<file path="src/rtl/alu_pkg.sv">
// Shared definitions for the ALU operand-fetch stage and the ALU itself.
package alu_pkg;

  localparam int ALU_WIDTH = 32;
  localparam int ALU_NREGS = 32;
  localparam int REG_IDX_W = 5;
  localparam int IMM_W     = 16;

  typedef struct packed {
    logic aOrL;
    logic sOrU;
    logic opCode;
  } alu_ctrl_t;

  typedef enum logic {
    SLOT_EMPTY,
    SLOT_FULL
  } slot_state_e;

  function automatic logic [ALU_WIDTH-1:0] extendImm(input logic [IMM_W-1:0] imm,
                                                     input logic signExt);
    return {{(ALU_WIDTH-IMM_W){signExt & imm[IMM_W-1]}}, imm};
  endfunction

endpackage

</file>
<file path="src/rtl/alu_operand_fetch_reg_file.sv">
// Two-read, one-write register file with hard-wired zero register and
// same-cycle writeback bypass on both read ports.
module reg_file
  import alu_pkg::*;
#(
  parameter int NREGS = ALU_NREGS,
  parameter int WIDTH = ALU_WIDTH
) (
  input  logic                     clk_i,
  input  logic                     rst_i,
  input  logic [$clog2(NREGS)-1:0] raddrA_i,
  input  logic [$clog2(NREGS)-1:0] raddrB_i,
  output logic [WIDTH-1:0]         rdataA_o,
  output logic [WIDTH-1:0]         rdataB_o,
  input  logic                     wrEn_i,
  input  logic [$clog2(NREGS)-1:0] wrAddr_i,
  input  logic [WIDTH-1:0]         wrData_i
);

  logic [WIDTH-1:0] mem_q [NREGS];

  always_ff @(posedge clk_i or posedge rst_i) begin
    if (rst_i) begin
      for (int i = 0; i < NREGS; i++) mem_q[i] <= '0;
    end else if (wrEn_i && (wrAddr_i != '0)) begin
      mem_q[wrAddr_i] <= wrData_i;
    end
  end

  // A writeback landing this cycle is forwarded so dependents issue without a bubble.
  assign rdataA_o = (raddrA_i == '0) ? '0 :
                    (wrEn_i && (wrAddr_i == raddrA_i)) ? wrData_i : mem_q[raddrA_i];
  assign rdataB_o = (raddrB_i == '0) ? '0 :
                    (wrEn_i && (wrAddr_i == raddrB_i)) ? wrData_i : mem_q[raddrB_i];

endmodule

</file>
<file path="src/rtl/alu_operand_fetch.sv">
// Operand-fetch stage: register read, immediate substitution, RAW scoreboard
// and a single registered output slot feeding the ALU.
module alu_operand_fetch
  import alu_pkg::*;
#(
  parameter int NREGS = ALU_NREGS,
  parameter int WIDTH = ALU_WIDTH
) (
  input  logic                     Clk,
  input  logic                     Reset,
  input  logic                     InValid,
  output logic                     InReady,
  input  logic [$clog2(NREGS)-1:0] Rs,
  input  logic [$clog2(NREGS)-1:0] Rt,
  input  logic [$clog2(NREGS)-1:0] Rd,
  input  logic [IMM_W-1:0]         Imm,
  input  logic                     UseImm,
  input  logic                     A_or_L_In,
  input  logic                     S_or_U_In,
  input  logic                     OpCode_In,
  input  logic                     WbEn,
  input  logic [$clog2(NREGS)-1:0] WbAddr,
  input  logic [WIDTH-1:0]         WbData,
  output logic                     OutValid,
  input  logic                     OutReady,
  output logic [WIDTH-1:0]         A,
  output logic [WIDTH-1:0]         B,
  output logic                     A_or_L,
  output logic                     S_or_U,
  output logic                     OpCode,
  output logic [$clog2(NREGS)-1:0] RdOut
);

  logic [WIDTH-1:0]         rdA, rdB, operandB;
  logic [NREGS-1:0]         pending_q, pending_d;
  logic                     rsHazard, rtHazard, accept;
  slot_state_e              state_q;
  logic [WIDTH-1:0]         a_q, b_q;
  alu_ctrl_t                ctrl_q;
  logic [$clog2(NREGS)-1:0] rd_q;

  reg_file #(.NREGS(NREGS), .WIDTH(WIDTH)) u_regFile (
    .clk_i    (Clk),
    .rst_i    (Reset),
    .raddrA_i (Rs),
    .raddrB_i (Rt),
    .rdataA_o (rdA),
    .rdataB_o (rdB),
    .wrEn_i   (WbEn),
    .wrAddr_i (WbAddr),
    .wrData_i (WbData)
  );

  // A pending source whose producer writes back this very cycle is not a hazard.
  assign rsHazard = (Rs != '0) && pending_q[Rs] && !(WbEn && (WbAddr == Rs));
  assign rtHazard = !UseImm && (Rt != '0) && pending_q[Rt] && !(WbEn && (WbAddr == Rt));
  assign InReady  = !(rsHazard || rtHazard) && (!OutValid || OutReady);
  assign accept   = InValid && InReady;
  assign operandB = UseImm ? WIDTH'(extendImm(Imm, S_or_U_In)) : rdB;

  always_comb begin
    pending_d = pending_q;
    if (WbEn) pending_d[WbAddr] = 1'b0;
    if (accept && (Rd != '0)) pending_d[Rd] = 1'b1;
    pending_d[0] = 1'b0;
  end

  always_ff @(posedge Clk or posedge Reset) begin
    if (Reset) pending_q <= '0;
    else       pending_q <= pending_d;
  end

  always_ff @(posedge Clk or posedge Reset) begin
    if (Reset) begin
      state_q <= SLOT_EMPTY;
      a_q     <= '0;
      b_q     <= '0;
      ctrl_q  <= '0;
      rd_q    <= '0;
    end else begin
      if (accept) begin
        a_q    <= rdA;
        b_q    <= operandB;
        ctrl_q <= '{aOrL: A_or_L_In, sOrU: S_or_U_In, opCode: OpCode_In};
        rd_q   <= Rd;
      end
      unique case (state_q)
        SLOT_EMPTY: if (accept) state_q <= SLOT_FULL;
        SLOT_FULL:  if (!accept && OutReady) state_q <= SLOT_EMPTY;
        default:    state_q <= SLOT_EMPTY;
      endcase
    end
  end

  assign OutValid = (state_q == SLOT_FULL);
  assign A        = a_q;
  assign B        = b_q;
  assign A_or_L   = ctrl_q.aOrL;
  assign S_or_U   = ctrl_q.sOrU;
  assign OpCode   = ctrl_q.opCode;
  assign RdOut    = rd_q;

endmodule
</file>
<file path="config.mk">
export PLATFORM = asap7
export DESIGN_NAME = alu_operand_fetch
export DESIGN_NICKNAME = d
export VERILOG_FILES = /design/src/rtl/alu_pkg.sv /design/src/rtl/alu_operand_fetch_reg_file.sv /design/src/rtl/alu_operand_fetch.sv
export SDC_FILE = /design/constraint.sdc
export NUM_CORES = 2
export LEC_CHECK = 0
export BUFFER_PORTS_ARGS = -buffer_cell BUFx2_ASAP7_75t_R
export CORE_MARGIN = 1
export CORE_UTILIZATION = 50
export CORNER = TC
export CTS_BUF_LIST = BUFx8_ASAP7_75t_R
export DETAILED_ROUTE_END_ITERATION = 16
export PLACE_DENSITY_LB_ADDON = 0.05
export SLEW_MARGIN = 10
export SYNTH_ARGS = -nofsm -noshare
export SYNTH_HDL_FRONTEND = slang
export SYNTH_HIERARCHICAL = 1
export SYNTH_MINIMUM_KEEP_SIZE = 0
export SYNTH_SLANG_ARGS = --single-unit
</file>
<file path="constraint.sdc">
# times in ps, capacitances in fF
create_clock -name Clk -period 2540 [get_ports Clk]
set_input_delay 0 -clock Clk [delete_from_list [all_inputs] [get_ports Clk]]
set_output_delay 0 -clock Clk [all_outputs]
set_load 2 [all_outputs]
</file>
==> results.md <==
- Final Non-Filler Cells: 9451
- Clk buf depth: 3
- Global-route total usage across every layer: 0.203
- Maximum fanout along the worst path: 98
- Number of sinks driven by the clock tree: 1096
- GRT Max-Usage Layer: M2
- Fraction of M2 tracks used by global routing: 0.456
- Clock network latency to the later pin of the worst-skew pair: 112 ps
- HPWL after DPL: 22.6 mm
- RSZ-0062 raised after global routing: false
- Hold Fails Final Rpt: 0
- Number of warnings issued by yosys: 33
- Area growth from synthesis to layout: 8.58%
- Class of the tightest hold or removal check: primary input to flop
- Total detailed-routing wirelength: 39.6 mm
- Final Slew Violations: 68
- Largest voltage drop on the vdd net: 0.000479 V
- Top-level I/O count: 151
- Via Count: 89200
- Reported leakage power: 789 nW
- Worst Slack Setup Final: 1879 ps
- Synthesized area per cell: 0.132 µm²
- Syn Std Cell Area: 1030 µm²
- Global-route wire length before repair: 53.2 mm
- Number of H-tree levels: 4
- Crit path buffers/inverters: 5
- Floorplan Core Area: 2060 µm²
- Seq/Total Area, Yosys: 0.402
- Number of placed cells counting well taps: 8849
- Number of storage elements in the synthesis netlist: 1096
- Register clock-pin slew on the reported worst setup and hold paths: 15 ps
- CTS Hold Bufs: 351
- M3 GRT Util: 0.393
- Number of post-CTS setup repair buffers: 0
- Worst slew slack as a fraction of its limit: -0.123
- Max stage delay on crit path: 78 ps
- Final sum of negative setup slack: 0 ps
- CP startpoint kind: primary input
- Final critical delay including setup and external delays: 661 ps
- TritonCTS clock tree: done
- Vertical extent of the die: 47.5 µm
- Critical path's top delay family: buffers and inverters
- Number of buffers added by the clock tree synthesis step: 144
- # DRC: 0
- Number of antenna repair diodes: 0
- Global placer's final weighted congestion: 0.617
- Vias per std cell: 9.44
- Initial DRC Count: 2853
- M4 Track Usage GR: 0.111
- Achievable Freq: 1510 MHz
- Cell area after placement: 1060 µm²
- GRT Residual Overflow: 0
- Failing checks: max-slew violations
- DP Worst Slack: 1920 ps
- Cell Chain, Critical Path: BUFx8 -> BUFx6f -> BUFx6f -> OR2x2 -> OA211x2 -> AOI211x1 -> OR4x1 -> AND3x1 -> OA31x2 -> INVx1 -> OA211x2 -> BUFx2 -> AOI22x1
- Cell Rows: 168
- Share of the clock period used by the worst path: 0.260
- Full die area: 2250 µm²
- Clock skew after layout: 7.59 ps
- Required time at the worst-slack endpoint: 2621 ps
- Final-layout worst hold slack: 12.4 ps
- Max Cap Violations: 0
- Root buffer cell: BUFx8
- Via count of the first global-routing pass: 71200
- Count of nets after finishing: 9005
- Outcome: complete, but fails checks
- Largest net degree at the start of global routing: 120
- Initial core utilization: 0.501
- Synth Instances: 7806
- Setup-failing EPs final: 0
- Fraction of layout cells with a size suffix above 1: 0.356
- Post-synthesis cell type count: 45
- Iteration count of the initial detailed-routing pass: 5
- Finished layout cell area: 1120 µm²
- Critical path data arrival time: 741 ps
- Antenna Nets Post-Route: 0
- IO Port Bufs: 150
- Areal power density over the cells: 1540 nW/µm²
- Die W: 47.5 µm
- Wire per inst: 4.19 µm
- Crit. End Element: flop
- Main flop type after synthesis: DFFASRHQNx1
- Share of async-settable or async-resettable flops after synthesis: 1.00
- Transition time at the pin with the least slew margin: 359 ps
- Slowest stage cell, crit path: BUFx6f
- WS Path Type: primary input to flop
## registers in the layout, indices dropped and copies added, names as in the netlist
| signal | flops |
|---|---|
| A_or_L | 1 |
| RdOut | 5 |
| A | 32 |
| OutValid | 1 |
| S_or_U | 1 |
| OpCode | 1 |
| u_regFile/mem_q | 992 |
| pending_q | 31 |
| B | 32 |
## layout make-up
type,count,area (µm²)
fill,11300,938
multi-input combinational,5273,528
sequential,1096,415
timing repair buffer,669,55.2
tie,1096,47.9
clock buffer,174,30.4
inverter,648,28.8
tap,421,12.3
clock inverter,74,3.53
## logic make-up (layout without fill, tap and decap cells)
logic type             count (synthesis)  after routing  share of synthesized area
AO/OA/AOI/OAI                       2983           2983                      0.315
XOR/XNOR                              11             11                    0.00171
buffers and inverters               1435           1565                     0.0866
flip-flops                          1096           1096                      0.402
other                                  2           1096                  0.0000847
AND/OR/NAND/NOR                     2279           2279                      0.194
## power by group
group	total, mW	internal (mW)	switching [mW]
clock	0.436	0.236	0.200
sequential	0.722	0.618	0.104
combinational	0.572	0.302	0.269
## Yosys cell counts, types with 5 or more instances
cell type    instances  area share
OR4x1               61      0.0060
INVx1              645       0.027
OA33x2              29      0.0041
OA211x2            768       0.087
NOR2x1              84      0.0071
OA31x2              26      0.0055
AO32x1              55      0.0062
BUFx12f              8      0.0020
OAI21x1             52      0.0059
AO221x1             49      0.0069
DFFASRHQNx1       1096        0.40
AOI21x1             25      0.0028
AO33x2               6     0.00085
AOI221x1             5     0.00099
OA21x2            1137        0.11
AO22x1              23      0.0029
AOI22x1            119       0.017
OR2x2               85      0.0072
AND3x1             118       0.010
BUFx6f              15      0.0021
AO21x1             636       0.054
BUFx2              697       0.049
AOI211x1            35      0.0059
AND2x2             267       0.023
AND4x1              10     0.00099
OR3x1              174       0.015
XNOR2x2             10      0.0016
NAND2x1           1472        0.12
BUFx3               63      0.0053
## worst reg2reg max path, stage delays in order, from the launching register on
cell and delay (ps):
DFFASRHQNx1 69, NAND2x1 13, OA211x2 37, OR3x1 29
OA211x2 35, OR3x1 33, BUFx2 22, AOI22x1 28
BUFx3 91, BUFx3 113, AOI22x1 41
## worst paths after layout
| kind | from | cells after the start | slack [ps] | end |
|---|---|---|---|---|
| max in group asynchronous | Reset | 13 | 2099 | u_regFile/mem_q[908]$_DFFE_PP0P_ |
| worst max-delay path | Rt[0] | 13 | 1879 | B[3]$_DFFE_PP0P_ |
| min in group asynchronous | Reset | 8 | 23 | A[26]$_DFFE_PP0P_ |
| worst min register to register | RdOut[3]$_DFFE_PP0P_ | 1 | 57 | RdOut[3]$_DFFE_PP0P_ |
| worst max register to register | pending_q[6]$_DFF_PP0_ | 10 | 2012 | A[3]$_DFFE_PP0P_ |
| worst min-delay path | WbData[4] | 8 | 12 | A[4]$_DFFE_PP0P_ |
## metal layers
metal	part of all wire	wire length (µm)
M7	0.00050	20
M6	0.0018	71
M5	0.030	1210
M4	0.19	7640
M3	0.46	18300
M2	0.31	12400
## placed cells by master (no fill, tap or decap), types with 5 or more instances in the layout
cell type,synthesis,routed
INVx2,1,13
OA211x2,768,768
TIEHIx1,2,1096
BUFx8,0,179
OA33x2,29,29
OR4x1,61,61
AO22x1,23,23
OAI21x1,52,52
NOR2x1,84,84
AO221x1,49,48
AND4x1,10,10
AND3x1,118,118
BUFx6f,15,36
OR2x2,85,85
DFFASRHQNx1,1096,1096
AO21x1,636,636
AO33x2,6,6
INVx3,2,9
NAND2x1,1472,1472
AOI221x1,5,5
AOI21x1,25,25
OR3x1,174,174
AO32x1,55,55
INVx1,645,696
XNOR2x2,10,10
AND2x2,267,267
AOI22x1,119,119
BUFx2,697,495
OA31x2,26,26
BUFx3,63,127
OA21x2,1137,1137
AOI211x1,35,35
## through the flow
step / utilization / power, mW
floorplan: - / 1.20
global placement: 0.515 / 1.27
detailed placement: 0.515 / 1.27
CTS: 0.544 / 1.71
global route: 0.545 / 1.77
finish: 0.545 / 1.73
Power figures use the tool's default switching activity.
